The PDK used here is IHP SG13G2 with a modified .lib file: the timing, capacitance and power values were changed, while the .lef, .gds and wire RC files are unchanged. All results below are for the modified .lib, and differ from what the original PDK gives.

[src/rtl/uart_memdump_ctrl.sv]
// ---------------------------------------------------------------------------
// uart_memdump_ctrl
//
// Memory-dump controller. While idle it watches one memory address; when the
// sentinel word appears there (or when start is raised) it walks a window of
// DEPTH words starting at START_ADDR and streams every word to a byte-wide
// UART transmitter as one line of uppercase ASCII hex, optionally prefixed by
// the word address ("AAA: DDDDDDDD" + CR LF).
//
// Ports
//   CLK        clock
//   rst        asynchronous active-high reset
//   start      manual dump request (level, only looked at while idle)
//   mem_data   synchronous read data, valid MEM_LATENCY cycles after mem_addr
//   mem_addr   memory read address (WATCH_ADDR while idle)
//   tx_ready   UART_TX ready / idle
//   tx_send    one-cycle byte strobe to UART_TX
//   tx_data    byte for UART_TX, held until the next byte is emitted
//   busy       high from trigger acceptance until the end of the dump
//   done       one-cycle pulse after the final LF has been accepted
//   dbg_state  current FSM state (state_t encoding) for checkers / waves
//
// UART handshake: the controller pulses tx_send for one cycle only while
// tx_ready is high, then waits for tx_ready to fall (byte accepted) and rise
// again (byte shifted out) before the next byte. The transmitter must drop
// tx_ready within two cycles of tx_send.
// ---------------------------------------------------------------------------
module uart_memdump_ctrl #(
    parameter int          DATA_WIDTH   = 32,
    parameter int          ADDR_WIDTH   = 10,
    parameter int          START_ADDR   = 0,
    parameter int          DEPTH        = 1024,
    parameter int          WATCH_ADDR   = (1 << ADDR_WIDTH) - 1,
    parameter logic [31:0] TRIGGER_WORD = 32'hADE1B055,
    parameter int          MEM_LATENCY  = 1,
    parameter int          ADDR_PREFIX  = 1
) (
    input  logic                  CLK,
    input  logic                  rst,
    input  logic                  start,
    input  logic [DATA_WIDTH-1:0] mem_data,
    output logic [ADDR_WIDTH-1:0] mem_addr,
    input  logic                  tx_ready,
    output logic                  tx_send,
    output logic [7:0]            tx_data,
    output logic                  busy,
    output logic                  done,
    output logic [2:0]            dbg_state
);

    // -----------------------------------------------------------------------
    // Derived constants
    // -----------------------------------------------------------------------
    localparam int ADDR_DIGITS  = (ADDR_WIDTH + 3) / 4;
    localparam int ADDR_PAD_W   = ADDR_DIGITS * 4;
    localparam int DATA_DIGITS  = DATA_WIDTH / 4;
    localparam int PREFIX_CHARS = (ADDR_PREFIX != 0) ? ADDR_DIGITS + 2 : 0;
    localparam int LINE_CHARS   = PREFIX_CHARS + DATA_DIGITS + 2;

    localparam logic [DATA_WIDTH-1:0] TRIG      = DATA_WIDTH'(TRIGGER_WORD);
    localparam logic [ADDR_WIDTH-1:0] WATCH_A   = ADDR_WIDTH'(WATCH_ADDR);
    localparam logic [ADDR_WIDTH-1:0] START_A   = ADDR_WIDTH'(START_ADDR);
    localparam logic [ADDR_WIDTH-1:0] LAST_CNT  = ADDR_WIDTH'(DEPTH - 1);
    localparam logic [2:0]            LAT_LAST  = 3'(MEM_LATENCY - 1);
    localparam logic [2:0]            LAT_FULL  = 3'(MEM_LATENCY);
    localparam logic [5:0]            IDX_LAST  = 6'(LINE_CHARS - 1);

    typedef enum logic [2:0] {
        S_IDLE    = 3'd0,
        S_FETCH   = 3'd1,
        S_LATCH   = 3'd2,
        S_EMIT    = 3'd3,
        S_WAIT_LO = 3'd4,
        S_WAIT_HI = 3'd5,
        S_NEXT    = 3'd6,
        S_FINISH  = 3'd7
    } state_t;

    // -----------------------------------------------------------------------
    // State
    // -----------------------------------------------------------------------
    state_t                  state;
    logic                    armed;
    logic [ADDR_WIDTH-1:0]   word_cnt;
    logic [2:0]              lat_cnt;
    logic [5:0]              char_idx;
    logic [DATA_WIDTH-1:0]   data_q;
    logic [ADDR_WIDTH-1:0]   addr_q;

    assign dbg_state = state;

    // -----------------------------------------------------------------------
    // Character generator: maps char_idx onto the line layout
    // [addr digits ':' ' '] data digits CR LF, most significant nibble first.
    // -----------------------------------------------------------------------
    function automatic logic [7:0] hex_char(input logic [3:0] nib);
        if (nib < 4'd10) return 8'h30 + {4'h0, nib};
        else             return 8'h37 + {4'h0, nib};
    endfunction

    logic [ADDR_PAD_W-1:0] addr_pad;
    logic [ADDR_PAD_W-1:0] addr_shift;
    logic [DATA_WIDTH-1:0] data_shift;
    logic [7:0]            cur_char;
    int                    pos;

    // Zero-extending to whole digits makes unused top address bits read as 0.
    assign addr_pad = ADDR_PAD_W'(addr_q);

    always_comb begin
        pos        = int'(char_idx);
        addr_shift = '0;
        data_shift = '0;
        cur_char   = 8'h0A;
        if (pos < PREFIX_CHARS) begin
            if (pos < ADDR_DIGITS) begin
                addr_shift = addr_pad >> (4 * (ADDR_DIGITS - 1 - pos));
                cur_char   = hex_char(addr_shift[3:0]);
            end else if (pos == ADDR_DIGITS) begin
                cur_char = 8'h3A;
            end else begin
                cur_char = 8'h20;
            end
        end else if (pos < PREFIX_CHARS + DATA_DIGITS) begin
            data_shift = data_q >> (4 * (PREFIX_CHARS + DATA_DIGITS - 1 - pos));
            cur_char   = hex_char(data_shift[3:0]);
        end else if (pos == PREFIX_CHARS + DATA_DIGITS) begin
            cur_char = 8'h0D;
        end else begin
            cur_char = 8'h0A;
        end
    end

    // While idle, lat_cnt counts how long mem_addr has sat on WATCH_ADDR.
    // mem_data only reflects the watched word once MEM_LATENCY cycles have
    // passed; before that it still carries the last dumped word (or whatever
    // the memory held at reset), which must neither trigger nor rearm.
    logic watch_valid;
    assign watch_valid = (lat_cnt == LAT_FULL);

    // -----------------------------------------------------------------------
    // Controller FSM
    // -----------------------------------------------------------------------
    always_ff @(posedge CLK or posedge rst) begin
        if (rst) begin
            state    <= S_IDLE;
            mem_addr <= WATCH_A;
            tx_send  <= 1'b0;
            tx_data  <= 8'h00;
            busy     <= 1'b0;
            done     <= 1'b0;
            armed    <= 1'b1;
            word_cnt <= '0;
            lat_cnt  <= '0;
            char_idx <= '0;
            data_q   <= '0;
            addr_q   <= '0;
        end else begin
            tx_send <= 1'b0;
            done    <= 1'b0;
            case (state)
                S_IDLE: begin
                    mem_addr <= WATCH_A;
                    if (!watch_valid) lat_cnt <= lat_cnt + 3'd1;
                    if (armed && (start || (watch_valid && mem_data == TRIG))) begin
                        armed    <= 1'b0;
                        busy     <= 1'b1;
                        mem_addr <= START_A;
                        word_cnt <= '0;
                        lat_cnt  <= '0;
                        state    <= S_FETCH;
                    end else if (!start && watch_valid && mem_data != TRIG) begin
                        armed <= 1'b1;
                    end
                end
                S_FETCH: begin
                    if (lat_cnt == LAT_LAST) state <= S_LATCH;
                    else                     lat_cnt <= lat_cnt + 3'd1;
                end
                S_LATCH: begin
                    data_q   <= mem_data;
                    addr_q   <= mem_addr;
                    char_idx <= '0;
                    state    <= S_EMIT;
                end
                S_EMIT: begin
                    tx_data <= cur_char;
                    tx_send <= 1'b1;
                    state   <= S_WAIT_LO;
                end
                S_WAIT_LO: begin
                    if (!tx_ready) state <= S_WAIT_HI;
                end
                S_WAIT_HI: begin
                    if (tx_ready) begin
                        if (char_idx == IDX_LAST) begin
                            state <= S_NEXT;
                        end else begin
                            char_idx <= char_idx + 6'd1;
                            state    <= S_EMIT;
                        end
                    end
                end
                S_NEXT: begin
                    if (word_cnt == LAST_CNT) begin
                        state <= S_FINISH;
                    end else begin
                        word_cnt <= word_cnt + 1'b1;
                        mem_addr <= mem_addr + 1'b1;
                        lat_cnt  <= '0;
                        state    <= S_FETCH;
                    end
                end
                S_FINISH: begin
                    done     <= 1'b1;
                    busy     <= 1'b0;
                    mem_addr <= WATCH_A;
                    lat_cnt  <= '0;
                    state    <= S_IDLE;
                end
                default: state <= S_IDLE;
            endcase
        end
    end

endmodule

[config.mk]
export PLATFORM = ihp-sg13g2
export DESIGN_NAME = uart_memdump_ctrl
export DESIGN_NICKNAME = d
export VERILOG_FILES = /design/src/rtl/uart_memdump_ctrl.sv
export SDC_FILE = /design/constraint.sdc
export NUM_CORES = 1
export LEC_CHECK = 0
export BUFFER_PORTS_ARGS = -buffer_cell sg13g2_buf_4
export CAP_MARGIN = 20
export CORE_ASPECT_RATIO = 0.7
export CORE_MARGIN = 35
export CORE_UTILIZATION = 50
export CTS_CLUSTER_DIAMETER = 100
export CTS_CLUSTER_SIZE = 4
export DETAILED_ROUTE_END_ITERATION = 10
export LIB_FILES = /design/modified/sg13g2_stdcell_typ_1p20V_25C.lib
export PLACE_DENSITY = 0.7
export SLEW_MARGIN = 20
export SYNTH_ARGS = -nofsm -noshare
export SYNTH_HDL_FRONTEND = slang
export SYNTH_SLANG_ARGS = --single-unit
[constraint.sdc]
create_clock -name CLK -period 2.6 [get_ports CLK]
set_input_delay 0.26 -clock CLK [delete_from_list [all_inputs] [get_ports CLK]]
set_output_delay 0.26 -clock CLK [all_outputs]
set_load 0.005 [all_outputs]
[ihp-sg13g2_excerpts/config.mk]
# Excerpt of ihp-sg13g2/config.mk
# The design's config.mk overrides what is set with ?=.
export DONT_USE_CELLS += \
sg13g2_lgcp_1 \
sg13g2_sighold \
sg13g2_slgcp_1 \
sg13g2_dfrbp_2
export IO_PLACER_V ?= Metal2
export IO_PLACER_H ?= Metal3
export MIN_ROUTING_LAYER    ?= Metal2
export MAX_ROUTING_LAYER    ?= Metal5
[ihp-sg13g2_excerpts/tech.lef]
# Excerpt of ihp-sg13g2/lef/sg13g2_tech.lef
LAYER Metal1
  TYPE ROUTING ;
  DIRECTION HORIZONTAL ;
  PITCH 0.42 ;
  WIDTH 0.16 ;
END Metal1
LAYER Metal2
  TYPE ROUTING ;
  DIRECTION VERTICAL ;
  PITCH 0.48 ;
  WIDTH 0.20 ;
END Metal2
LAYER Metal3
  TYPE ROUTING ;
  DIRECTION HORIZONTAL ;
  PITCH 0.42 ;
  WIDTH 0.20 ;
END Metal3
LAYER Metal4
  TYPE ROUTING ;
  DIRECTION VERTICAL ;
  PITCH 0.48 ;
  WIDTH 0.20 ;
END Metal4
LAYER Metal5
  TYPE ROUTING ;
  DIRECTION HORIZONTAL ;
  PITCH 0.42 ;
  WIDTH 0.20 ;
END Metal5
# Excerpt of ihp-sg13g2/lef/sg13g2_stdcell.lef
SITE CoreSite
  CLASS CORE ;
  SIZE 0.48 BY 3.78 ;
END CoreSite
[ihp-sg13g2_excerpts/setRC.tcl]
# Excerpt of ihp-sg13g2/setRC.tcl
# Resistance in kohm and capacitance in pF, per um of wire. Final timing uses extracted values instead.
set_layer_rc -layer Metal2 -resistance 2.53519E-03 -capacitance 1.69121E-04
set_layer_rc -layer Metal3 -resistance 1.54329E-03 -capacitance 1.82832E-04
set_layer_rc -layer Metal4 -resistance 6.31424E-04 -capacitance 1.66454E-04
set_layer_rc -layer Metal5 -resistance 6.84051E-04 -capacitance 8.57431E-05
set_wire_rc -signal -resistance 2.07259E-03 -capacitance 1.73072E-04
set_wire_rc -clock -resistance 2.48603E-03 -capacitance 1.44812E-04
[ihp-sg13g2_excerpts/modified/cells.lib]
/* modified .lib (not the original values) */
/* Excerpt of the modified library that the flow read. Cells: for some kinds of gate, the type with
   the most instances after synthesis. Some cells of the worst setup path after synthesis are
   included. Delay tables are given for some arcs of that path, cut to the rows and columns near its
   slews and loads. Of an arc's conditions, only those that set its delay on the path are kept.
   Further tables are examples, with their first few index points only. Other cells, attributes and
   tables are omitted. */
/* /design/modified/sg13g2_stdcell_typ_1p20V_25C.lib (modified) */
library (sg13g2_stdcell_typ_1p20V_25C) {
  delay_model : table_lookup;
  capacitive_load_unit (1,pf);
  leakage_power_unit : "1pW";
  time_unit : "1ns";
  voltage_unit : "1V";
  nom_voltage : 1.2;
  power_lut_template (POWER_7x7ds1) {
    variable_1 : input_transition_time;
    variable_2 : total_output_net_capacitance;
  }
  lu_table_template (TIMING_DELAY_7x7ds1) {
    variable_1 : input_net_transition;
    variable_2 : total_output_net_capacitance;
  }
  power_lut_template (passive_POWER_7x1ds1) {
    variable_1 : input_transition_time;
  }
  cell (sg13g2_a21oi_1) {
    area : 9.072;
    cell_leakage_power : 72.1205;
    pin (Y) {
      direction : "output";
      function : "!((A1*A2)+B1)";
    }
    pin (A1) {
      direction : "input";
      capacitance : 0.00229058;
    }
    pin (A2) {
      direction : "input";
      capacitance : 0.00231761;
    }
    pin (B1) {
      direction : "input";
      capacitance : 0.0021875;
    }
  }
  cell (sg13g2_a22oi_1) {
    area : 10.8486;
    pin (Y) {
      direction : "output";
      function : "!((A1*A2)+(B1*B2))";
      timing () {
        related_pin : "A2";
        timing_sense : negative_unate;
        timing_type : combinational;
        when : "(A1 * B1)";
        cell_rise (TIMING_DELAY_7x7ds1) {
          index_1 ("0.0186, 0.0966");
          index_2 ("0.001, 0.0234");
          values ( \
            "0.0558662, 0.174875", \
            "0.0832079, 0.205615" \
          );
        }
      }
    }
    pin (A1) {
      direction : "input";
      capacitance : 0.00235874;
    }
    pin (A2) {
      direction : "input";
      capacitance : 0.00235272;
    }
    pin (B1) {
      direction : "input";
      capacitance : 0.00230878;
    }
    pin (B2) {
      direction : "input";
      capacitance : 0.0022917;
    }
  }
  cell (sg13g2_and2_1) {
    area : 9.072;
    cell_leakage_power : 52.2918;
    pin (X) {
      direction : "output";
      function : "(A*B)";
      timing () {
        related_pin : "B";
        timing_sense : positive_unate;
        timing_type : combinational;
        cell_rise (TIMING_DELAY_7x7ds1) {
          index_1 ("0.0966, 0.174");
          index_2 ("0.001, 0.0234");
          values ( \
            "0.0926216, 0.155987", \
            "0.111803, 0.176258" \
          );
        }
      }
    }
    pin (A) {
      direction : "input";
      capacitance : 0.0019832;
    }
    pin (B) {
      direction : "input";
      capacitance : 0.00197817;
    }
  }
  cell (sg13g2_buf_1) {
    area : 7.2576;
    cell_leakage_power : 56.2617;
    pin (X) {
      direction : "output";
      function : "A";
    }
    pin (A) {
      direction : "input";
      capacitance : 0.00212759;
    }
  }
  cell (sg13g2_buf_4) {
    area : 14.5152;
    pin (X) {
      direction : "output";
      function : "A";
      timing () {
        related_pin : "A";
        timing_sense : positive_unate;
        timing_type : combinational;
        cell_fall (TIMING_DELAY_7x7ds1) {
          index_1 ("0.0186, 0.0966, 0.174");
          index_2 ("0.001, 0.0936, 0.156");
          values ( \
            "0.0711868, 0.144376, 0.184747", \
            "0.113823, 0.188163, 0.228712", \
            "0.141958, 0.218676, 0.259189" \
          );
        }
      }
    }
    pin (A) {
      direction : "input";
      capacitance : 0.00348002;
    }
  }
  cell (sg13g2_dfrbpq_1) {
    area : 48.9888;
    cell_leakage_power : 260.363;
    pin (Q) {
      direction : "output";
      function : "IQ";
      timing () {
        related_pin : "CLK";
        timing_sense : non_unate;
        timing_type : rising_edge;
        cell_fall (TIMING_DELAY_7x7ds1) {
          index_1 ("0.0186, 0.0966");
          index_2 ("0.001, 0.0234, 0.039");
          values ( \
            "0.137314, 0.186115, 0.216921", \
            "0.170786, 0.219699, 0.250627" \
          );
        }
      }
    }
    pin (CLK) {
      direction : "input";
      capacitance : 0.00232653;
      internal_power () {
        rise_power (passive_POWER_7x1ds1) {
          index_1 ("0.0186, 0.0966, 0.174");
          values ( \
            "0.0104945, 0.0101275, 0.0101526" \
          );
        }
      }
    }
    pin (D) {
      direction : "input";
      capacitance : 0.00119248;
    }
    pin (RESET_B) {
      direction : "input";
      capacitance : 0.00427279;
    }
    ff (IQ,IQN) {
      clear : "RESET_B'";
      clocked_on : "CLK";
      next_state : "D";
    }
  }
  cell (sg13g2_inv_1) {
    area : 5.4432;
    cell_leakage_power : 22.6812;
    pin (Y) {
      direction : "output";
      function : "!(A)";
      timing () {
        related_pin : "A";
        timing_sense : negative_unate;
        timing_type : combinational;
        cell_rise (TIMING_DELAY_7x7ds1) {
          index_1 ("0.0186, 0.0966, 0.174");
          index_2 ("0.001, 0.0234");
          values ( \
            "0.0300245, 0.123949", \
            "0.0581568, 0.185973", \
            "0.0722106, 0.235104" \
          );
        }
      }
    }
    pin (A) {
      direction : "input";
      capacitance : 0.00266673;
    }
  }
  cell (sg13g2_mux2_1) {
    area : 18.144;
    cell_leakage_power : 118.243;
    pin (X) {
      direction : "output";
      function : "(!S*A0)+(S*A1)";
      timing () {
        related_pin : "A0";
        timing_sense : positive_unate;
        timing_type : combinational;
        cell_rise (TIMING_DELAY_7x7ds1) {
          index_1 ("0.0186, 0.0966");
          index_2 ("0.001, 0.0234");
          values ( \
            "0.0707639, 0.134018", \
            "0.102573, 0.166126" \
          );
        }
      }
      internal_power () {
        related_pin : "S";
        rise_power (POWER_7x7ds1) {
          index_1 ("0.0186, 0.0966, 0.174");
          index_2 ("0.001, 0.0234, 0.039");
          values ( \
            "0.00998445, 0.0104031, 0.0104334", \
            "0.00988397, 0.0102814, 0.0103456", \
            "0.00984965, 0.0101692, 0.010237" \
          );
        }
      }
    }
    pin (A0) {
      direction : "input";
      capacitance : 0.00278055;
    }
    pin (A1) {
      direction : "input";
      capacitance : 0.00288461;
    }
    pin (S) {
      direction : "input";
      capacitance : 0.00505031;
    }
  }
  cell (sg13g2_nand2_1) {
    area : 7.2576;
    cell_leakage_power : 35.7481;
    pin (Y) {
      direction : "output";
      function : "!(A*B)";
    }
    pin (A) {
      direction : "input";
      capacitance : 0.00245304;
    }
    pin (B) {
      direction : "input";
      capacitance : 0.0025314;
    }
  }
  cell (sg13g2_nand3b_1) {
    area : 12.7008;
    pin (Y) {
      direction : "output";
      function : "!(!A_N*B*C)";
      timing () {
        related_pin : "B";
        timing_sense : negative_unate;
        timing_type : combinational;
        cell_fall (TIMING_DELAY_7x7ds1) {
          index_1 ("0.0186, 0.0966, 0.174");
          index_2 ("0.001, 0.0234");
          values ( \
            "0.051733, 0.177026", \
            "0.0745457, 0.207864", \
            "0.0901746, 0.236477" \
          );
        }
      }
    }
    pin (A_N) {
      direction : "input";
      capacitance : 0.00188918;
    }
    pin (B) {
      direction : "input";
      capacitance : 0.00252713;
    }
    pin (C) {
      direction : "input";
      capacitance : 0.00254136;
    }
  }
  cell (sg13g2_nor2_1) {
    area : 7.2576;
    cell_leakage_power : 57.2172;
    pin (Y) {
      direction : "output";
      function : "!(A+B)";
      timing () {
        related_pin : "A";
        timing_sense : negative_unate;
        timing_type : combinational;
        cell_rise (TIMING_DELAY_7x7ds1) {
          index_1 ("0.0186, 0.0966, 0.174");
          index_2 ("0.001, 0.0234");
          values ( \
            "0.0364947, 0.150438", \
            "0.0570812, 0.177515", \
            "0.0682672, 0.201141" \
          );
        }
      }
    }
    pin (A) {
      direction : "input";
      capacitance : 0.00276702;
    }
    pin (B) {
      direction : "input";
      capacitance : 0.00265634;
    }
  }
  cell (sg13g2_o21ai_1) {
    area : 9.072;
    cell_leakage_power : 89.9144;
    pin (Y) {
      direction : "output";
      function : "!((A1+A2)*B1)";
      timing () {
        related_pin : "A2";
        timing_sense : negative_unate;
        timing_type : combinational;
        cell_fall (TIMING_DELAY_7x7ds1) {
          index_1 ("0.0186, 0.0966");
          index_2 ("0.001, 0.0234");
          values ( \
            "0.0365698, 0.124316", \
            "0.058186, 0.156929" \
          );
        }
      }
      internal_power () {
        related_pin : "B1";
        rise_power (POWER_7x7ds1) {
          index_1 ("0.0186, 0.0966, 0.174");
          index_2 ("0.001, 0.0234, 0.039");
          values ( \
            "0.0019678, 0.00256453, 0.00255567", \
            "0.00178959, 0.00229028, 0.00233556", \
            "0.00196188, 0.0021222, 0.00228064" \
          );
        }
      }
    }
    pin (A1) {
      direction : "input";
      capacitance : 0.00367499;
    }
    pin (A2) {
      direction : "input";
      capacitance : 0.00364125;
    }
    pin (B1) {
      direction : "input";
      capacitance : 0.0034985;
    }
  }
  cell (sg13g2_or2_1) {
    area : 9.072;
    cell_leakage_power : 55.1496;
    pin (X) {
      direction : "output";
      function : "(A+B)";
      timing () {
        related_pin : "A";
        timing_sense : positive_unate;
        timing_type : combinational;
        cell_rise (TIMING_DELAY_7x7ds1) {
          index_1 ("0.0186, 0.0966, 0.174");
          index_2 ("0.001, 0.0234, 0.039");
          values ( \
            "0.0484754, 0.105213, 0.142566", \
            "0.0804361, 0.137624, 0.175022", \
            "0.101047, 0.158983, 0.196346" \
          );
        }
      }
    }
    pin (A) {
      direction : "input";
      capacitance : 0.00214781;
    }
    pin (B) {
      direction : "input";
      capacitance : 0.00199849;
    }
  }
  cell (sg13g2_tielo) {
    area : 7.2576;
    cell_leakage_power : 20.8253;
    pin (L_LO) {
      direction : "output";
      function : "0";
    }
  }
  cell (sg13g2_xnor2_1) {
    area : 14.5152;
    cell_leakage_power : 72.0638;
    pin (Y) {
      direction : "output";
      function : "!(A^B)";
      timing () {
        related_pin : "B";
        timing_sense : positive_unate;
        timing_type : combinational;
        when : "A";
        cell_rise (TIMING_DELAY_7x7ds1) {
          index_1 ("0.0966, 0.174");
          index_2 ("0.001, 0.0234");
          values ( \
            "0.0943111, 0.158542", \
            "0.114378, 0.17945" \
          );
        }
      }
    }
    pin (A) {
      direction : "input";
      capacitance : 0.00567801;
    }
    pin (B) {
      direction : "input";
      capacitance : 0.00513919;
    }
  }
}
The following results are with the modified .lib, not the original.
# Word level (Yosys, flattened, before mapping)

Cells that the tools add are included.

Output and inout port bits: 24
Logic and storage cells: 106
Register bits after elaboration: 86

Multiplexer cells: 34
Reduce and logical (&&, ||, !) cells: 21
Shift operators: 2
$lt $le $gt $ge: 5
Equal/unequal tests: 22
Add/subtract/negate cells: 10

Operators by type and width:

| kind                                                              | count |
|---|---|
| 10-bit 2-to-1 mux                                                 | 4 |
| 3-bit 2-to-1 mux                                                  | 11 |
| 32-bit == test, second input constant                             | 1 |
| 32-bit inequality test, second input constant                     | 1 |
| 10-bit by 32-bit right shift with 4-bit output                    | 1 |
| 32-bit by 32-bit right shift with 4-bit output                    | 1 |
| 10-bit one-hot mux with 3 select lines                            | 1 |
| 6-bit by 4-bit adder with 7-bit output, first input constant      | 4 |
| 8-bit 2-to-1 mux                                                  | 3 |
| 3-bit one-hot mux with 8 select lines                             | 1 |
| 10-bit by 1-bit adder with 10-bit output, second input constant   | 2 |
| 10-bit one-hot mux with 2 select lines                            | 1 |
| 7-bit 2-to-1 mux                                                  | 2 |
| 2-bit inequality test, second input constant                      | 7 |
| 3-bit == test, second input constant                              | 4 |
| 6-bit 2-to-1 mux                                                  | 2 |
| 3-bit one-hot mux with 4 select lines                             | 1 |
| 6-bit one-hot mux with 2 select lines                             | 1 |
| 10-bit == test, second input constant                             | 1 |
| 4-bit < comparator, second input constant                         | 2 |
| 4-bit AND reduction                                               | 2 |
| 2-bit nonzero test                                                | 4 |
| 2-bit by 6-bit subtractor with 7-bit output, first input constant | 1 |
| 4-bit by 6-bit subtractor with 7-bit output, first input constant | 1 |
| other kinds (22)                                                  | 35 |

# Depth between registers and ports, before layout

Depth after elaboration: 6
Mapped depth: 10
Gate-level depth less buffers: 7

# Worst setup path before layout

Ideal clock, no wire load.

Path kind: reg2reg
From: reg char_idx[0]
To: reg tx_data[5]
Arrival time: 1.127 ns
Stages on the path, launching flop included: 11
Slack: 1.362 ns
Clock period less this slack: 1.238 ns
Setup time: 0.111 ns
Cell sequence: dfrbpq_1 > buf_16 > o21ai_1 > xnor2_1 > and2_1 > buf_8 > nand3b_1 > buf_4 > a21o_2 > a22oi_1 > o21ai_1

Word-level cells in the longest chain between the ends: 6
Elaborated cells on any way between the ends: 18
Classes of those cells: 6 x add/sub; 5 x order compare; 2 x shift; 5 x mux

RTL lines:

| item                                                                                                             | line     | RTL |
|---|---|---|
| from (decl)                                                                                                      | 86       | `logic [5:0] char_idx;` |
| from (signal assigned)                                                                                           | 199      | `char_idx <= char_idx + 6'd1;` |
| 4-bit by 6-bit subtractor with 7-bit output or 2-bit by 6-bit subtractor with 7-bit output (tied branches)       | 125, 117 |  |
| 32-bit by 32-bit right shift with 4-bit output or 10-bit by 32-bit right shift with 4-bit output (tied branches) | 125, 117 |  |
| 6-bit by 4-bit adder with 7-bit output, or another cell as far along                                             | 98       | `else return 8'h37 + {4'h0, nib};` |
| 7-bit 2-to-1 mux                                                                                                 | 97       | `if (nib < 4'd10) return 8'h30 + {4'h0, nib};` |
| 8-bit 2-to-1 mux, on equally long branches                                                                       | 124, 116 |  |
| 8-bit 2-to-1 mux *                                                                                               | 115      | `if (pos < PREFIX_CHARS) begin` |
| to (signal assigned)                                                                                             | 187      | `tx_data <= cur_char;` |
| to (decl)                                                                                                        | 45       | `output logic [7:0] tx_data,` |

Mark *: on every way between the ends. The rest lies on a longest branch, timed or not.
A chain may end at the register's enable or synchronous reset.

# Worst setup path in the final report

From: reg word_cnt[0]
To: reg mem_addr[7]

Word-level cells in the longest chain between the ends: 3

RTL lines:

| item                            | line | RTL |
|---|---|---|
| from (decl)                     | 84   | `logic [ADDR_WIDTH-1:0] word_cnt;` |
| from (signal assigned)          | 208  | `word_cnt <= word_cnt + 1'b1;` |
| 10-bit == test                  | 205  | `if (word_cnt == LAST_CNT) begin` |
| 2-bit inequality test (no line) | n/a  |  |
| 2-bit AND reduction (no line)   | n/a  |  |
| to (signal assigned)            | 209  | `mem_addr <= mem_addr + 1'b1;` |
| to (decl)                       | 42   | `output logic [ADDR_WIDTH-1:0] mem_addr,` |

No other way between the ends.

# Cells and area after synthesis, for the excerpt's cell types

Cells by type:

| cell                          | count | area of all instances (um2) |
|---|---|---|
| dfrbpq_1                      | 85    | 4,164.0 |
| o21ai_1                       | 54    | 489.9 |
| nand2_1                       | 49    | 355.6 |
| mux2_1                        | 36    | 653.2 |
| inv_1                         | 30    | 163.3 |
| a21oi_1                       | 28    | 254.0 |
| nor2_1                        | 26    | 188.7 |
| buf_1                         | 25    | 181.4 |
| a22oi_1                       | 19    | 206.1 |
| and2_1                        | 16    | 145.2 |
| nand3b_1                      | 8     | 101.6 |
| or2_1                         | 8     | 72.6 |
| buf_4                         | 6     | 87.1 |
| xnor2_1                       | 3     | 43.5 |
| tielo                         | 1     | 7.3 |
| types not in the excerpt (20) | 114   | 1,400.7 |
| total                         | 508   | 8,514.3 |

# Worst setup path after synthesis, arc by arc

Ideal clock, no wire load.

Path kind: reg2reg
Clock arrival at the launching flip-flop: 0.0000 ns

Arcs:

| cell     | timing arc | edge in and out | input transition (ns) | load (pF) | cell delay (ns) |
|---|---|---|---|---|---|
| dfrbpq_1 | CLK -> Q   | rise -> fall    | 0.0000                | 0.0158    | 0.1615 |
| buf_16   | A -> X     | fall -> fall    | 0.0506                | 0.0221    | 0.0936 |
| o21ai_1  | A2 -> Y    | fall -> rise    | 0.0242                | 0.0114    | 0.1247 |
| xnor2_1  | B -> Y     | rise -> rise    | 0.1373                | 0.0073    | 0.1231 |
| and2_1   | B -> X     | rise -> rise    | 0.1005                | 0.0082    | 0.1139 |
| buf_8    | A -> X     | rise -> rise    | 0.0436                | 0.0147    | 0.0837 |
| nand3b_1 | B -> Y     | rise -> fall    | 0.0252                | 0.0033    | 0.0668 |
| buf_4    | A -> X     | fall -> fall    | 0.0517                | 0.0126    | 0.0985 |
| a21o_2   | A2 -> X    | fall -> fall    | 0.0295                | 0.0094    | 0.1314 |
| a22oi_1  | A2 -> Y    | fall -> rise    | 0.0367                | 0.0038    | 0.0774 |
| o21ai_1  | A2 -> Y    | rise -> fall    | 0.0735                | 0.0012    | 0.0526 |

Arrival time: 1.1272 ns
Required time: 2.4894 ns
Slack: 1.3622 ns

The following results are with the modified .lib, not the original.
==> impl_metrics.tcl <==
set metrics [dict create \
    status "complete, but fails checks" \
    violations "fanout limit" \
    drv_fanout 1 \
    fp-row-count 28 \
    grt_max_degree 17 \
    antenna_found_initial 0 \
    layout_commonest_cell "dfrbpq_1" \
    drive_gt1_share_pct 15.0 \
    cts_tree "built" \
    avgSynthCellArea_um2 16.8 \
    synth_area_leaders "dfrbpq_1, mux2_1, o21ai_1, nand2_1, a21oi_1" \
    cts_resized 0 \
    synth_seq_cells 85 \
    whs_ns 0.0848 \
    holdBufCountCts 0 \
    wl_metal3_um 8210 \
    path_max_fanout 7 \
    netlist.area_leader.share_pct 48.9 \
    diodes 0 \
    slew_headroom_pct 83.9 \
    worstPathArrival_ns 1.91 \
    wirelength_um 17000 \
    syn-num-nets 544 \
    grt_usage_pct 5.77 \
    globalplace.congestion 0.505 \
    clock_latency_ns 0.33 \
    port_buffers 58 \
    criticalPathCategory "flip-flop to flip-flop" \
    dieArea_um2 40500 \
    grt_pass1_vias 4082 \
    maxCapViolations 0 \
    final_core_util_pct 61.6 \
    fin_crit_ns 1.68 \
    synth_top_cell_by_area "dfrbpq_1" \
    power.density_nw_per_um2 567 \
    grt_overflow_total 0 \
    max_freq_mhz 595 \
    dp_hpwl_um 13700 \
    synth_warnings 1 \
    yosysSeqAreaShare_pct 48.9 \
    drv_slew 0 \
    numCtsBuffers 17 \
    metal4WireLength_um 462 \
    ir_drop_v 0.00607 \
    drt_iter0_drc 149 \
    cts_setup_buffers 0 \
    die_w_um 226 \
    required_ns 2.82 \
    die_h_um 179 \
    layout.nets 626 \
    drcViolationCount 0 \
    grt_pass1_wl_um 27100 \
    finalNonFillerCells 599 \
    wl_per_cell_um 28.4 \
    tap_cells 0 \
    min_path_type "primary input to flip-flop" \
    syn_inst 508 \
    syn2layout_area_growth_pct 19.1 \
    wl_metal2_um 8350 \
    final_cell_mix "dfrbpq_1, buf_4, o21ai_1" \
    place_inst 571 \
    clk_path_buf_depth 2 \
    end_kind "flip-flop" \
    fin_skew_ns 0.00450 \
    cts_sinks 85 \
    critPathLaunchType "flip-flop" \
    rsz0062_at_grt "no" \
    postRouteAntennaNets 0 \
    p_leak_nw 189 \
    synth_cell_types 35 \
    core_um2 16500 \
    num_vias 3927 \
    fin_tns_setup_ns 0 \
    finalHoldViolations 0 \
    htreeDepth 4 \
    ys_dominant_reg_cell "dfrbpq_1" \
    cts-root-buf "buf_8" \
    tightest_slew_ns 0.403 \
    synth.cell_area_um2 8510 \
    routed_via_density 6.56 \
    clkTransAtPathRegs_ns 0.03 \
    firstDrtPassIters 4 \
    ios 60 \
    setup_viol 0 \
    fin_crit_sh_pct 64.7 \
    start_util_pct 51.7 \
]
final cells by class:
class,instances,area [um^2]
Fill cell,854,6320
Sequential cell,85,4160
Multi-Input combinational cell,355,3810
Timing Repair Buffer,100,1150
Clock buffer,28,849
Inverter,30,163
Tie cell,1,7.26
critical path, stage by stage, from the launching register on:
cell and delay, ns:
dfrbpq_1 0.20, nand4_1 0.24, nor2_1 0.18, nand4_1 0.24, nor2b_1 0.15, buf_1 0.15
buf_1 0.15, buf_1 0.15, o21ai_1 0.05, a22oi_1 0.06
cells by family (layout without fill, tap and decap cells):
| kind of cell | Yosys count | after routing | share of synthesized area, % |
|---|---|---|---|
| AND/OR/NAND/NOR | 196 | 196 | 20.6 |
| AO/OA/AOI/OAI | 111 | 111 | 12.7 |
| buffers and inverters | 67 | 158 | 6.31 |
| XOR/XNOR | 6 | 6 | 1.02 |
| flip-flops | 85 | 85 | 48.9 |
| multiplexers | 42 | 42 | 10.4 |
| other | 1 | 1 | 0.0852 |
synth_stat cells (3+ instances only):
cell / count
buf_1: 25
buf_2: 4
nand3_1: 19
nand2b_1: 14
mux4_1: 6
nand4_1: 13
o21ai_1: 54
and2_1: 16
a22oi_1: 19
inv_1: 30
xnor2_1: 3
nand2_1: 49
xor2_1: 3
nor3_1: 12
a221oi_1: 3
or2_1: 8
dfrbpq_1: 85
or3_1: 3
nor2_1: 26
nand3b_1: 8
a21oi_1: 28
nor2b_1: 16
buf_4: 6
nor4_1: 4
a21o_1: 6
mux2_1: 36
sequential cells by signal, summed over array words and instances, names as in the netlist:
signal,flops
dbg_state,3
tx_send,1
addr_q,10
word_cnt,10
tx_data,7
busy,1
armed,1
done,1
char_idx,6
data_q,32
lat_cnt,3
mem_addr,10
final timing paths:
| path | start | endpoint | slack, ns | cells after the start |
|---|---|---|---|---|
| setup / recovery | word_cnt[0] | mem_addr[7] | 0.92 | 9 |
| hold / removal | mem_data[12] | data_q[12] | 0.08 | 3 |
| setup reg to reg | word_cnt[0] | mem_addr[7] | 0.92 | 9 |
| hold reg to reg | mem_addr[8] | addr_q[8] | 0.25 | 1 |
| max in group asynchronous | rst | char_idx[3] | 1.56 | 5 |
| min in group asynchronous | rst | data_q[27] | 0.37 | 2 |
power by group:
| part | switching, mW | internal (mW) |
|---|---|---|
| sequential | 0.281 | 2.47 |
| clock | 0.390 | 0.953 |
| combinational | 0.754 | 0.906 |
| total | 1.43 | 4.33 |
per-stage QoR:
stage          area (um^2)  total power, mW  setup slack (ns)
2_1_floorplan         8510             3.91             0.392
3_3_place_gp          9290             4.38             0.867
3_5_place_dp          9290             4.43             0.806
4_1_cts              10100             5.78             0.915
5_1_grt              10100             6.06             0.681
6_report             10100             5.75             0.918
per-layer routing:
| layer | global-route usage [%] | vias to the layer above | share of wire (%) |
|---|---|---|---|
| Metal1 | - | 2018 | - |
| Metal2 | 13.6 | 1814 | 49 |
| Metal3 | 9.85 | 95 | 48 |
| Metal4 | 0 | 0 | 2.7 |
| Metal5 | 0 | - | 0 |
Power figures use the tool's default switching activity.
